`src/rtl/pipeline_pkg.sv`:
```
// pipeline_pkg: shared state type, bubble value and per-boundary bundle widths
package pipeline_pkg;
    typedef enum logic [1:0] {EMPTY, BUSY, FULL} stage_state_t;
    localparam logic CTRL_BUBBLE = 1'b0;
    localparam int ID_EX_CTRL_WIDTH = 9;
    localparam int ID_EX_DATA_WIDTH = 106;
    localparam int EX_MEM_CTRL_WIDTH = 3;
    localparam int EX_MEM_DATA_WIDTH = 133;
    localparam int MEM_WB_CTRL_WIDTH = 2;
    localparam int MEM_WB_DATA_WIDTH = 69;
endpackage

```
`src/rtl/stage_data_slot.sv`:
```
// stage_data_slot: one {ctrl,data} storage entry with load, clear and valid flag
module stage_data_slot #(
    parameter int CTRL_WIDTH = 3,
    parameter int DATA_WIDTH = 133
) (
    input  logic                  clk,
    input  logic                  reset_n,
    input  logic                  load,
    input  logic                  clear,
    input  logic [CTRL_WIDTH-1:0] load_ctrl,
    input  logic [DATA_WIDTH-1:0] load_data,
    output logic                  valid,
    output logic [CTRL_WIDTH-1:0] ctrl,
    output logic [DATA_WIDTH-1:0] data
);
    logic                  valid_q, valid_d;
    logic [CTRL_WIDTH-1:0] ctrl_q, ctrl_d;
    logic [DATA_WIDTH-1:0] data_q, data_d;

    // load wins over clear; clear drops only valid so the payload keeps its last value
    always_comb begin
        valid_d = load | (valid_q & ~clear);
        ctrl_d  = load ? load_ctrl : ctrl_q;
        data_d  = load ? load_data : data_q;
    end

    // entry storage, zeroed by asynchronous reset
    always_ff @(posedge clk or negedge reset_n) begin
        if (!reset_n) begin
            valid_q <= 1'b0;
            ctrl_q  <= '0;
            data_q  <= '0;
        end else begin
            valid_q <= valid_d;
            ctrl_q  <= ctrl_d;
            data_q  <= data_d;
        end
    end

    assign valid = valid_q;
    assign ctrl  = ctrl_q;
    assign data  = data_q;
endmodule

```
`src/rtl/pipeline_stage_register.sv`:
```
// pipeline_stage_register: valid/ready inter-stage register with optional skid entry and flush
module pipeline_stage_register
    import pipeline_pkg::*;
#(
    parameter int CTRL_WIDTH = EX_MEM_CTRL_WIDTH,
    parameter int DATA_WIDTH = EX_MEM_DATA_WIDTH,
    parameter bit SKID_EN    = 1'b1
) (
    input  logic                  clk,
    input  logic                  reset_n,
    input  logic                  flush,
    input  logic                  in_valid,
    output logic                  in_ready,
    input  logic [CTRL_WIDTH-1:0] in_ctrl,
    input  logic [DATA_WIDTH-1:0] in_data,
    output logic                  out_valid,
    input  logic                  out_ready,
    output logic [CTRL_WIDTH-1:0] out_ctrl,
    output logic [DATA_WIDTH-1:0] out_data
);
    logic                  push, pop;
    logic                  main_load, main_clear, main_valid;
    logic [CTRL_WIDTH-1:0] main_ctrl, load_ctrl;
    logic [DATA_WIDTH-1:0] load_data;

    assign push = in_valid & in_ready;
    assign pop  = out_valid & out_ready;

    stage_data_slot #(.CTRL_WIDTH(CTRL_WIDTH), .DATA_WIDTH(DATA_WIDTH)) main (
        .clk(clk), .reset_n(reset_n), .load(main_load), .clear(main_clear),
        .load_ctrl(load_ctrl), .load_data(load_data),
        .valid(main_valid), .ctrl(main_ctrl), .data(out_data)
    );

    assign out_valid = main_valid;
    assign out_ctrl  = main_valid ? main_ctrl : {CTRL_WIDTH{CTRL_BUBBLE}};

    generate
        if (SKID_EN) begin : g_skid
            stage_state_t          state_q, state_d;
            logic                  in_ready_q, in_ready_d;
            logic                  skid_load, skid_clear, skid_valid;
            logic [CTRL_WIDTH-1:0] skid_ctrl;
            logic [DATA_WIDTH-1:0] skid_data;

            stage_data_slot #(.CTRL_WIDTH(CTRL_WIDTH), .DATA_WIDTH(DATA_WIDTH)) skid (
                .clk(clk), .reset_n(reset_n), .load(skid_load), .clear(skid_clear),
                .load_ctrl(in_ctrl), .load_data(in_data),
                .valid(skid_valid), .ctrl(skid_ctrl), .data(skid_data)
            );

            // the older skid entry always refills main ahead of new input to keep FIFO order
            assign load_ctrl = skid_valid ? skid_ctrl : in_ctrl;
            assign load_data = skid_valid ? skid_data : in_data;

            // occupancy FSM: flush empties both entries, otherwise push/pop move entries
            always_comb begin
                state_d    = state_q;
                main_load  = 1'b0;
                main_clear = 1'b0;
                skid_load  = 1'b0;
                skid_clear = 1'b0;
                if (flush) begin
                    state_d    = EMPTY;
                    main_clear = 1'b1;
                    skid_clear = 1'b1;
                end else begin
                    case (state_q)
                        EMPTY: if (push) begin
                            main_load = 1'b1;
                            state_d   = BUSY;
                        end
                        BUSY: if (push & ~pop) begin
                            skid_load = 1'b1;
                            state_d   = FULL;
                        end else if (pop & ~push) begin
                            main_clear = 1'b1;
                            state_d    = EMPTY;
                        end else if (push & pop) begin
                            main_load = 1'b1;
                        end
                        FULL: if (pop) begin
                            main_load  = 1'b1;
                            skid_clear = 1'b1;
                            state_d    = BUSY;
                        end
                        default: state_d = EMPTY;
                    endcase
                end
                in_ready_d = state_d != FULL;
            end

            // state and registered ready
            always_ff @(posedge clk or negedge reset_n) begin
                if (!reset_n) begin
                    state_q    <= EMPTY;
                    in_ready_q <= 1'b1;
                end else begin
                    state_q    <= state_d;
                    in_ready_q <= in_ready_d;
                end
            end

            assign in_ready = in_ready_q;
        end else begin : g_single
            assign in_ready   = ~main_valid | out_ready;
            assign main_load  = push & ~flush;
            assign main_clear = flush | pop;
            assign load_ctrl  = in_ctrl;
            assign load_data  = in_data;
        end
    endgenerate
endmodule
```
`config.mk`:
```
export PLATFORM = ihp-sg13g2
export DESIGN_NAME = pipeline_stage_register
export DESIGN_NICKNAME = d
export VERILOG_FILES = /design/src/rtl/pipeline_pkg.sv /design/src/rtl/stage_data_slot.sv /design/src/rtl/pipeline_stage_register.sv
export SDC_FILE = /design/constraint.sdc
export NUM_CORES = 1
export LEC_CHECK = 0
export BUFFER_PORTS_ARGS = -buffer_cell sg13g2_buf_4
export CAP_MARGIN = 20
export CORE_ASPECT_RATIO = 1.1
export CORE_MARGIN = 20
export CORE_UTILIZATION = 55
export DETAILED_ROUTE_END_ITERATION = 7
export PLACE_DENSITY = 0.82
export RECOVER_POWER = 25
export SLEW_MARGIN = 20
export SYNTH_ARGS = -nofsm -noshare
export SYNTH_HDL_FRONTEND = slang
export SYNTH_HIERARCHICAL = 1
export SYNTH_SLANG_ARGS = --single-unit
```
`constraint.sdc`:
```
create_clock -name clk -period 3.42 [get_ports clk]
set_clock_uncertainty 0.15 [all_clocks]
set_input_delay 0.513 -clock clk [delete_from_list [all_inputs] [get_ports clk]]
set_output_delay 0.513 -clock clk [all_outputs]
set_load 0.1 [all_outputs]
```
* Word level (Yosys, flattened, before mapping) *
Index checks and enable logic that the tools add are counted.
W data, S select, Z words.

storage, ports and cells
  bits in read-only memories = 0
  flip-flop bits (word level) = 277
  output and inout bits = 138
  word-level logic and storage cells = 50
  bits in latches = 0
  memories = 0
  bits in writable memories = 0
  input port bits = 141

operators by class
  bitwise logic cells = 13
  divide/modulo/power cells = 0
  equal/unequal tests = 3
  $mul = 0
  add/sub/neg operators = 0
  reductions and logical operators = 1
  multiplexer cells = 25
  $lt $le $gt $ge = 0
  shift operators = 0

operators with widths
  operator              number
  $mux W133             1
  $mux W1               15
  $mux W2               5
  $and A1 B1 Y1         7
  $mux W3               2
  $pmux W2 S3           1
  $not A1 Y1            4
  $pmux W1 S3           1
  $eq A2 B1 Y1 const B  1
  $eq A2 B2 Y1 const B  1
  $logic_not A2 Y1      1
  $ne A2 B2 Y1 const B  1
  $or A1 B1 Y1          2

* Longest topological paths before layout *
Gate-level depths: netlist of run 1.

  depth after elaboration = 10
  depth in mapped cells = 7
  mapped depth without buffers = 5

* Hierarchy *
The synthesis of run 1 kept the hierarchy.

by module, submodules not included
  module                   times used  area an instance (sq um)  cells an instance  seq. area each (sq um)
  stage_data_slot          2           9812.3                    290                6711.5
  pipeline_stage_register  1           3342.1                    179                147.0

* Worst setup path after synthesis of run 1 *
Ideal clock, no wire load.

  path type = input port to flip-flop
  start = in in_valid
  end = reg g_skid.skid.data_q[100], in the netlist g_skid.skid/data[100]
  slack = 1.617 ns
  stages on the path = 6
  arrival time = 1.532 ns
  path buffers = 2
  data required time = 3.148 ns
  library setup time = 0.122 ns
  cell sequence = nor2b_2 > nand3b_1 > nor3_1 > buf_16 > buf_16 > mux2_1

between the ends
  longest elaborated chain between the ends = 5

ends and longest elaborated chain
  item                  line                           RTL
  from (decl)           pipeline_stage_register.sv:12  input logic in_valid,
  $and A1 B1 Y1         pipeline_stage_register.sv:26  assign push = in_valid & in_ready;
  $and A1 B1 Y1         pipeline_stage_register.sv:73  BUSY: if (push & ~pop) begin
  $mux W1               pipeline_stage_register.sv:73
  $mux W1               pipeline_stage_register.sv:68  case (state_q)
  $mux W1               pipeline_stage_register.sv:63  if (flush) begin
  via g_skid.skid_load  pipeline_stage_register.sv:42  logic skid_load, skid_clear, skid_valid;
  to (signal assigned)  stage_data_slot.sv:36          data_q <= data_d;
  to (decl)             stage_data_slot.sv:18          logic [DATA_WIDTH-1:0] data_q, data_d;

The timed path passes the listed nets, and every way through them passes these cells.
A chain may end at the register's enable or synchronous reset.

* Final worst setup path of run 1 *
  start = in in_valid
  end = reg main.data_q[116], in the netlist main/data[116]

between the ends
  longest elaborated chain between the ends = 7
  elaborated cells on any way between the ends = 11
  those cells by class = 6 x mux; 5 x bitwise

ends and longest elaborated chain
  item                                                line                                                          RTL
  $and A1 B1 Y1 *                                     pipeline_stage_register.sv:26
  $and A1 B1 Y1 / $not A1 Y1 (equally long branches)  pipeline_stage_register.sv:79, pipeline_stage_register.sv:76
  $mux W1 / $and A1 B1 Y1 (equally long branches)     pipeline_stage_register.sv:79, pipeline_stage_register.sv:76
  $mux W1                                             pipeline_stage_register.sv:76                                 end else if (pop & ~push) begin
  $mux W1                                             pipeline_stage_register.sv:73
  $pmux W1 S3 *                                       pipeline_stage_register.sv:68
  $mux W1 *                                           pipeline_stage_register.sv:63
  via main_load                                       pipeline_stage_register.sv:22                                 logic main_load, main_clear, main_valid;
  to (signal assigned)                                stage_data_slot.sv:36
  to (decl)                                           stage_data_slot.sv:18

The timed path passes the listed nets; every way through them passes the cells marked *.

==> results of run 1 <==
-- report_power, final --
| part | total (mW) | internal (mW) | switching, mW |
|---|---|---|---|
| sequential | 6.66 | 6.16 | 0.501 |
| clock | 2.83 | 1.91 | 0.925 |
| combinational | 4.01 | 1.46 | 2.55 |
| total | 13.5 | 9.52 | 3.98 |
-- state kept, by name (all words and copies together) (netlist names) --
register and cells:
g_skid.state_q 2, g_skid.skid/ctrl 3, main/valid 1, g_skid.skid/data 133
in_ready 1, main/ctrl 3, g_skid.skid/valid 1, main/data 133
-- synth_stat cells --
library cell	count	share of area
sg13g2_a21o_1	3	0.0017
sg13g2_a221oi_1	1	0.00063
sg13g2_nor2b_2	1	0.00055
sg13g2_and2_1	3	0.0012
sg13g2_nand3_1	1	0.00040
sg13g2_nand3b_1	1	0.00055
sg13g2_dfrbpq_1	277	0.59
sg13g2_inv_1	5	0.0012
sg13g2_buf_8	15	0.015
sg13g2_nor2_1	2	0.00063
sg13g2_or2_1	3	0.0012
sg13g2_nand2b_1	3	0.0012
sg13g2_nor3_1	2	0.00079
sg13g2_a21oi_1	2	0.00079
sg13g2_buf_16	30	0.059
sg13g2_mux2_1	402	0.32
sg13g2_nand2_2	1	0.00047
sg13g2_mux2_2	6	0.0052
sg13g2_nor4_1	1	0.00047
-- kinds of logic after synthesis --
family                 count (synthesis)  share of synthesized area
buffers and inverters                 50                     0.0758
DFF                                  277                      0.591
and+or+nand+nor                       18                    0.00743
muxes                                408                      0.323
AOI/OAI and AO/OA                      6                    0.00308
-- critical path: stages --
cell and delay [ps]:
sg13g2_dlygate4sd2_1 180, sg13g2_nor2b_1 160, sg13g2_nand2b_1 100, sg13g2_or2_1 110, sg13g2_a21oi_1 350, sg13g2_buf_4 260, sg13g2_buf_4 130, sg13g2_buf_1 210
sg13g2_mux2_1 210
-- final cells by class --
type                    count  share of cell area
inverters                   5            0.000966
flip-flops and latches    277               0.482
repair buffers            391               0.173
multi-input cells         432               0.272
clock buffers              50              0.0728
-- per-stage QoR --
step                      instances  setup slack (ps)
after floorplan                 759              1620
after global placement         1105              1050
after detailed placement       1105              1040
after CTS                      1155              1330
after global routing           1155              1070
final                          1155              1220
-- final timing paths --
kind	start	endpoint	slack, ps	cells past startpoint
max in group asynchronous	reset_n	g_skid.skid/data[56]	1710	5
min reg2reg	g_skid.skid/data[83]	g_skid.skid/data[83]	160	1
min in group asynchronous	reset_n	g_skid.skid/data[42]	560	2
max reg2reg	main/valid	main/data[116]	1380	8
min	g_skid.skid/data[83]	g_skid.skid/data[83]	160	1
max	in_valid	main/data[116]	1220	9
-- per-layer routing --
metal / global-route usage / routed length, um / vias to the layer above
Metal3: 0.148 / 18800 / 57
Metal2: 0.222 / 22300 / 3278
Metal1: - / - / 3765
Metal4: 0 / 274 / 0
Metal5: 0 / 0 / -
==> reports/summary.md, run 1 <==
The flow ran to the end, and the final reports show no timing, DRC or antenna violations. In this run the post-CTS setup repair buffer count came out at 0. In this run the cell area measured after placement is 26100 um2.

The total inserted antenna cells was 0; the highest fanout seen on the critical path was 8. Endpoint type of the worst setup path: a register. The logs give 0.568 for the initial core utilization and 40400 um2 for the standard cell core area. The kind of launch point of the worst setup path was an input pin. For this run, the top clock speed supported by timing is 0.455 GHz. The number of buffers inserted by port buffering came out at 278. The run gives 13600 um2 as the storage element area. The final-stage net count was 1292; the number of tapcells was 0. The minimum clock period after layout works out to 2200 ps. Clock slew seen by the registers of the worst setup and hold paths: 20 ps. The tools report the remaining design rule violation count as 0. Once detail routing completed, the nets flagged for antenna violations numbered 0. For this run the aggregate overflow at the end of global routing stands at 0. Summing all multi-input logic gate instances after layout gives 7650 um2. In this run the worst hold path is classified as register to register. The logs give 32.5 mm for the post-DP HPWL and 0.697 for the share of the core filled with cells. CTS built an H-tree with a depth of 3. STA puts the critical path data required time at 3450 ps. After filler insertion, the fill cell instance count of the layout stands at 1640. Peak supply drop: 6.06 mV. Counting flops and latches in the post-synthesis netlist gives 277. The number of hold buffers added after CTS was 0.

The final clock period utilization by the worst path came out at 0.642. TritonCTS built the clock tree. The total power per unit cell area is 479 nW/um2, and the number of search-and-repair iterations in the first detailed-routing pass is 4. The combined area of all synthesized cells was 23000 um2. Setup repair after global routing left no endpoint under its margin.

The worst setup path is of the input pin to register kind. The most common cell after layout, fill and taps aside was sg13g2_mux2_1. The die covers 59700 um2.

After layout, the design draws a total of 13.5 mW. The tools report the total clock buffers created by CTS as 44. The top cell types in the final layout, fill and taps aside, are sg13g2_mux2_1 (402), sg13g2_buf_4 (278), sg13g2_dfrbpq_1 (277), sg13g2_buf_1 (107), sg13g2_buf_16 (40). The Yosys step of the flow raised 5 warnings. The fraction of final layout cells with drive strength greater than 1 works out to 0.294. The wire length of the first global-routing pass was 62.4 mm. From synthesis to final layout, the design area changed by 22.7%. In this run, the number of DRC markers left after iteration 0 of detailed routing was 290.

In this run, distinct cell masters in the synthesized netlist total 19. Synthesis produced a netlist whose cell count is 759. The run gives 279 as the count of boundary I/O pins.

For the worst setup path, the data arrival time is 2220 ps. After routing, the total negative slack on setup checks comes to 0 ps. After clock tree synthesis, the repair step resized 0 gates. Entering global routing, the biggest net connects 9 pins. Across the run, the number of max-cap violations was 0. The run gives 1040 nW as the leakage power figure. The tree is rooted in a sg13g2_buf_8. The via count of the first global-routing pass came out at 8131. Hold timing on the final database bottoms out at a slack of 165 ps. The floorplan step set the die width to 235 um.

Summed over all layers, the routed wires come to 41.3 mm. The clock latency at the later pin of the worst-skew pair is 300 ps, and the total non-filler cell area in the finished layout is 28200 um2. The vertical die dimension works out to 254 um. For this block, the via count after detailed routing is 7100. Setup violations remaining at the end of the flow were counted as 0.

Vias per cell: 6.15. Overall global routing resource usage: 0.0906. The floorplan has 55 rows.

The sink count of the clock tree is 277. After detailed routing, the average wire length per cell comes to 35.8 um. The transition time at the pin with the least slew margin was 449 ps. The congestion estimate from routability-driven global placement came to 0.575. The share of synthesized area occupied by flip-flops and latches was 0.591. The run gives 0 as the count of final hold-check violations. A synthesized cell averages 30.3 um2. The headroom to the max-slew limit was 0.821; the number of antenna violations at the first check in global routing was 0.

The clock passes through at most 3 buffers. For the max-fanout violation count, the log shows 0. Synthesis produced a netlist with a net count of 900. The run gives 0 as the final number of max-transition violations.
Power figures use the tool's default switching activity.
==> inputs of run 2 (changes only) <==
CORE_UTILIZATION = 50   (was 55)
PLACE_DENSITY = 0.78   (was 0.82)
clock period = 2 ns   (was 3.42 ns; I/O delays follow)
==> reports/summary.md, run 2 (synthesized netlist as in run 1, its figures left out) <==
The run finished with clean final reports. In this run the critical register-to-register path is captured at main/data[19]. The largest incremental delay on the critical path came out at 210 ps.

The final layout contains 1314 nets. TritonCTS built the clock tree. The run gives 44700 um2 as the standard cell core area. Fill cells in the final layout number 1986. Launch instance of the worst register-to-register path: in_ready. The logs give 0.0831 for the overall global routing resource usage and 277 for the sink count of the clock tree. The remaining number of nets flagged by the antenna check after routing was 0.

The worst setup path is captured at a register. Wire length of the first global-routing pass: 61.6 mm. For the worst setup path, the data required time is 2030 ps. In this run the vertical extent of the chip is 265 um. The post-DP HPWL was 33.3 mm.

The completed layout was analyzed and its total power is 23.1 mW. The floorplan step defined a die boundary enclosing 64700 um2. The routed design could run at a clock period as short as 1660 ps.

The tools report the final number of max-transition violations as 0. For the worst flop-to-flop path, the logic depth is 8. The final clock period utilization by the worst path is 0.828, and the die boundary width is 244 um.

The pin count of the biggest net entering global routing is 9, and the total inserted antenna cells is 0. STA classifies the critical path startpoint as a register. The count of cells in the finished layout, fillers not included, comes to 1177. At the pin with the least slew margin, the transition time is 260 ps.

279 I/O pins were placed. Dividing total power by cell area gives a power density of 811 nW/um2. The total routed wirelength came out at 41.3 mm. The highest fanout seen on the critical path was 8; the number of gates resized after CTS was 0. Global routing finished with a remaining overflow of 0. After detailed routing, the Metal4 layer carries 92 um of wire.

For the number of search-and-repair iterations in the first detailed-routing pass, the log shows 4. The max-fanout violation count came out at 0. In the layout the commonest cells are sg13g2_mux2_1 (402), sg13g2_buf_4 (281), sg13g2_dfrbpq_1 (277), sg13g2_buf_1 (98), sg13g2_buf_16 (40). Buffer count from post-CTS setup fixing: 0. The final weighted congestion in routability-driven placement is 0.561. The switching power share of the total was 0.294. The run gives 0.492 as the power share of the sequential group. The critical path class is register to register. The run gives 7129 as the via count.

Setup violations remaining at the end of the flow were counted as 0. Setup repair after global routing left no endpoint under its margin. The number of antenna violations at the first check in global routing is 0, and the number of buffers on the longest clock path is 3.

The area overhead of the layout relative to synthesis is 24.0%. The number of tapcells is 0. The number of buffers and inverters on the critical path is 3.

Setup slack on the worst reg-to-reg path comes out at 340 ps. The headroom to the max-slew limit was 0.896. The share of power burned in combinational logic is 0.298.

Max-cap violations in this run came to 0. The number of DRC markers in iteration 0 came out at 222. The number of levels the H-tree was split into was 3; the storage element area was 13600 um2. The placed instances occupy a cell area of 26500 um2. The clock network fraction of design power was 0.210.

The slowest stage of the critical path belongs to the cell sg13g2_dfrbpq_1. Walking the worst path, the cells encountered are nand2b_1 -> nor3_1 -> nor2_1 -> a21oi_1 -> buf_8 -> buf_1 -> buf_1 -> mux2_1. Peak supply drop: 6.26 mV. Launch point of the worst hold path: in_data[9]. Fraction of final layout cells with drive strength greater than 1: 0.316. The total clock buffers created by CTS is 44, and the fmax is 0.604 GHz. The path with the worst hold slack has its endpoint at g_skid.skid/data[9]. Dividing the detail-routed wire length by the instance count gives 35.1 um. The count of final hold-check violations was 0.

Total routed wire length on the Metal2 layer: 21.5 mm. Total non-filler cell area in the finished layout: 28500 um2. The number of rows in the core area came out at 58. The initial core utilization is 0.514, and the via count of the first global-routing pass is 8228. Wire segments on Metal3 add up to 19.7 mm in the final route. The analysis attributes to cell leakage a power of 1290 nW. The number of instances on the worst hold path was 2.

Clock tree synthesis selected as its root buffer the cell sg13g2_buf_8. The power spent charging and discharging nets came out at 6.78 mW. The clock latency at the later pin of the worst-skew pair came out at 300 ps.

The library cell used most frequently in the layout, excluding fill and tap cells, is sg13g2_mux2_1. In this run, placement finished with an instance count of 1126. The worst hold path belongs to the class input pin to register. Cell internal power was estimated by the tool at 16.3 mW. The logs give 0 ps for the accumulated negative setup slack and 7650 um2 for the area of the multi-input gates.

In the routed design, unresolved DRC markers number 0. By instance count, the cell type seen most on the critical path is sg13g2_buf_1. In this run the tool buffered the top-level ports with 278 buffer cells. In the routed layout, each cell is associated on average with a via count of 6.06.

Clock-pin slew was measured on the worst setup and hold paths at 30 ps. The top cell family by delay on the critical path was buffers and inverters. The arrival time at the worst endpoint is 1690 ps.
## run 2: metal layers
| metal | global-route usage | part of all wire | vias to the layer above |
|---|---|---|---|
| Metal1 | - | - | 3804 |
| Metal2 | 0.194 | 0.52 | 3296 |
| Metal3 | 0.143 | 0.48 | 27 |
| Metal4 | 0 | 0.0022 | 2 |
| Metal5 | 0 | 0.00012 | - |
## run 2: worst max-delay path by stage
stage                    start             end  slack, ps  cells past startpoint
finish                in_ready   main/data[19]        340                      8
global route          in_ready   main/data[15]        240                      8
CTS                 main/valid   main/data[19]        350                      8
detailed placement    in_valid   main/data[20]        160                      9
global placement      in_valid   main/data[20]        200                      9
floorplan           main/valid  main/data[100]        210                      7
## run 2: area by class of cell
type,instances,share of cell area
clock buffers,50,0.0720
inverters,5,0.000956
multi-input cells,432,0.269
flip-flops and latches,277,0.476
repair buffers,413,0.182
## run 2: power by group through the flow
stage	logic, mW	registers, mW	clock network (mW)
2_1_floorplan	1.94	14.5	0
3_3_place_gp	6.85	11.4	0
3_5_place_dp	6.95	11.4	0
4_1_cts	6.95	11.4	4.90
5_1_grt	7.15	11.5	5.09
6_report	6.89	11.4	4.85
## run 2: what timing repair did
item / 4_1_cts / 5_1_grt
setup endpoints to repair: 0 / 0
hold buffers: 1 / 0
endpoints found under the hold margin: 3 / 0
## run 2: through the flow
step | setup slack (ps) | util | hold slack, ps
after floorplan | 208 | - | 148
after global placement | 201 | 0.592 | 158
after detailed placement | 160 | 0.592 | 160
after CTS | 350 | 0.638 | 13.4
after global routing | 243 | 0.637 | 5.27
final | 345 | 0.637 | 41.0
==> inputs of run 3 (changes only) <==
CORE_UTILIZATION = 55   (was 50)
PLACE_DENSITY = 0.82   (was 0.78)
clock period = 1.6 ns   (was 2 ns; I/O delays follow)
==> reports/summary.md, run 3 (synthesized netlist as in run 1, its figures left out) <==
For the via count of the first global-routing pass, the log shows 9131. The worst setup path is launched from a register. On the final layout, the worst hold slack is 156 ps. The largest incremental delay on the critical path is 230 ps, and the overall die area is 59700 um2. The analysis attributes to cell leakage a power of 964 nW. For the max-fanout violation count, the log shows 0. TritonCTS built the clock tree.

Number of antenna violations at the first check in global routing: 0. The tool flagged a number of max-cap violations equal to 0. The fmax was 0.658 GHz. The tools report the via count as 8143.

For the pin with the worst max-slew slack, the measured transition is 269 ps. The total power per unit cell area came out at 951 nW/um2. Counting cells, the worst reg-to-reg path comes to 8.

At the placement stage, the worst setup path has a slack of -173 ps. The clock latency at the later pin of the worst-skew pair was 300 ps; the number of search-and-repair iterations in the first detailed-routing pass was 4. The final number of max-transition violations came out at 0. Number of buffers on the longest clock path: 3. Type of the tightest min-delay check: input pin to register.

The flow ran to the end, and the final reports show no timing, DRC or antenna violations. Entering global routing, the biggest net connects 9 pins. The tools report the final-stage net count as 1449. After filler insertion, the fill cell instance count of the layout stands at 1291.

The count of nets left with antenna violations once routing finished came out at 0. The standard cell core area was 40400 um2; the vias per cell was 6.21. The tools report the critical path launch point as main/valid. The tools report the headroom to the max-slew limit as 0.893. In the layout the commonest cells are sg13g2_mux2_1 (402), sg13g2_buf_4 (289), sg13g2_dfrbpq_1 (276), sg13g2_dlygate4sd3_1 (138), sg13g2_buf_1 (74).

The clock network fraction of design power was 0.208. The arrival time at the worst endpoint was 1540 ps. The die boundary width was 235 um; the final clock period utilization by the worst path was 0.949.

The run gives 0.767 as the share of the core filled with cells. The logs give 12.2 mV for the peak supply drop and 0.306 for the share of power burned in combinational logic. The number of DRC markers in iteration 0 is 366. The first global-routing pass estimated 72.1 mm of wire. 0 antenna diodes ended up in the layout. The launch instance of the worst register-to-register path was main/valid. The logs give 0.568 for the initial core utilization and 20.6 mW for the internal power.

Of all nets on the critical path, the largest fanout is 8. The die is 254 um tall. The tools report the reg-to-reg endpoint as main/data[75]. For this run, design rule violations remaining after detail routing come to 0. The total clock buffers created by CTS is 44, and the accumulated negative setup slack is 0 ps. Wires add up to 48.6 mm. The number of buffers inserted by port buffering was 278.

The area growth from synthesis to layout is 34.9%. The power share of the sequential group is 0.486. STA classifies the critical path endpoint as a register. Once detailed placement completed, the half-perimeter wirelength came to 33.2 mm.

After clock tree synthesis, the clock-pin slew on the worst setup and hold paths is 30 ps. The aggregate global routing overflow is 0. The clock period could shrink to 1520 ps. Counting stages on the worst path, the most repeated cell is sg13g2_buf_8.

The library cell used most frequently in the layout, excluding fill and tap cells, is sg13g2_mux2_1. Tap insertion was completed with 0 tapcells. The switching power share of the total was 0.300; the overall global routing resource usage was 0.106.

Clock tree synthesis found a total of 277 sinks. The run gives 8.85 mW as the power spent charging and discharging nets. The worst path meets setup with 80.9 ps of slack. The count of boundary I/O pins was 279. The H-tree was split into 3 levels. The fraction of final layout cells with drive strength greater than 1 came out at 0.303.

For the count of final hold-check violations, the log shows 0. Setup repair after global routing left no endpoint under its margin. The worst setup path is of the register to register kind. The slowest stage of the critical path belongs to the cell sg13g2_dfrbpq_2. Worst endpoint required time: 1620 ps.

The master cell of the clock root buffer is sg13g2_buf_8. The average detailed-routed wire length per instance works out to 37.0 um. The setup slack on the worst flop-to-flop path came out at 80 ps. The logs give 55 for the number of rows in the core area and 0 for the final setup violation count. Traced cell by cell, the critical path runs through nand2_2 -> nand2b_1 -> or2_1 -> a21oi_2 -> buf_8 -> buf_8 -> buf_2 -> mux2_1. In this run the worst setup path terminates at main/data[75]. The final weighted congestion in routability-driven placement was 0.577.
-- run 3: changes by cell type in the layout (fill, tap and decap cells not counted), sizes merged --
cell         delta
buf             -2
dlygate4sd3   +137
-- run 3: repair_timing --
item	CTS	global route
setup buffers	0	2
endpoints found under the setup margin	8	36
gates resized for setup	1	1
cloned	0	0
pin swaps	0	1
hold endpoints to repair	139	0
hold buffers	138	0
-- run 3: worst min-delay path by stage --
stage / end / cells after the start / startpoint
2_1_floorplan: g_skid.state_q[0] / 1 / flush
3_3_place_gp: g_skid.skid/data[103] / 1 / g_skid.skid/data[103]
3_5_place_dp: g_skid.skid/data[45] / 1 / g_skid.skid/data[45]
4_1_cts: main/data[8] / 2 / reset_n
5_1_grt: in_ready / 4 / in_valid
6_report: g_skid.state_q[1] / 4 / in_valid
-- run 3: area by class of cell --
| class | instances | area [um2] | area share |
|---|---|---|---|
| Sequential cell | 277 | 13600 | 0.438 |
| Timing Repair Buffer | 548 | 7670 | 0.248 |
| Clock buffer | 50 | 2050 | 0.0662 |
| Multi-Input combinational cell | 432 | 7670 | 0.247 |
| Inverter | 5 | 27.2 | 0.000878 |
-- run 3: power by group through the flow --
| stage | registers (mW) | clock network [mW] | logic, mW |
|---|---|---|---|
| 2_1_floorplan | 18.1 | 0 | 2.42 |
| 3_3_place_gp | 14.2 | 0 | 8.60 |
| 3_5_place_dp | 14.3 | 0 | 8.73 |
| 4_1_cts | 14.2 | 6.12 | 8.95 |
| 5_1_grt | 14.5 | 6.41 | 9.32 |
| 6_report | 14.3 | 6.14 | 9.01 |
-- run 3: through the flow --
stage                     power, mW  area, um2  cells
final                          29.5      31000   1312
after global routing           30.3      31000   1312
after CTS                      29.3      31000   1310
after floorplan                20.5      23000    759
after global placement         22.8      26700   1119
after detailed placement       23.0      26700   1122
-- run 3: worst max-delay path: cells and delay by family, from the launching register on --
| kind | cells | cell delay (ps) |
|---|---|---|
| AO/OA/AOI/OAI | 1 | 100 |
| buffers and inverters | 3 | 350 |
| flip-flops | 1 | 230 |
| multiplexers | 1 | 210 |
| AND/OR/NAND/NOR | 3 | 330 |
-- run 3: per-layer routing --
metal | vias to the layer above | wire length [um] | track usage
Metal5 | - | 6 | 0
Metal4 | 2 | 1050 | 0
Metal3 | 126 | 20800 | 0.160
Metal2 | 3936 | 26800 | 0.274
Metal1 | 4079 | - | -
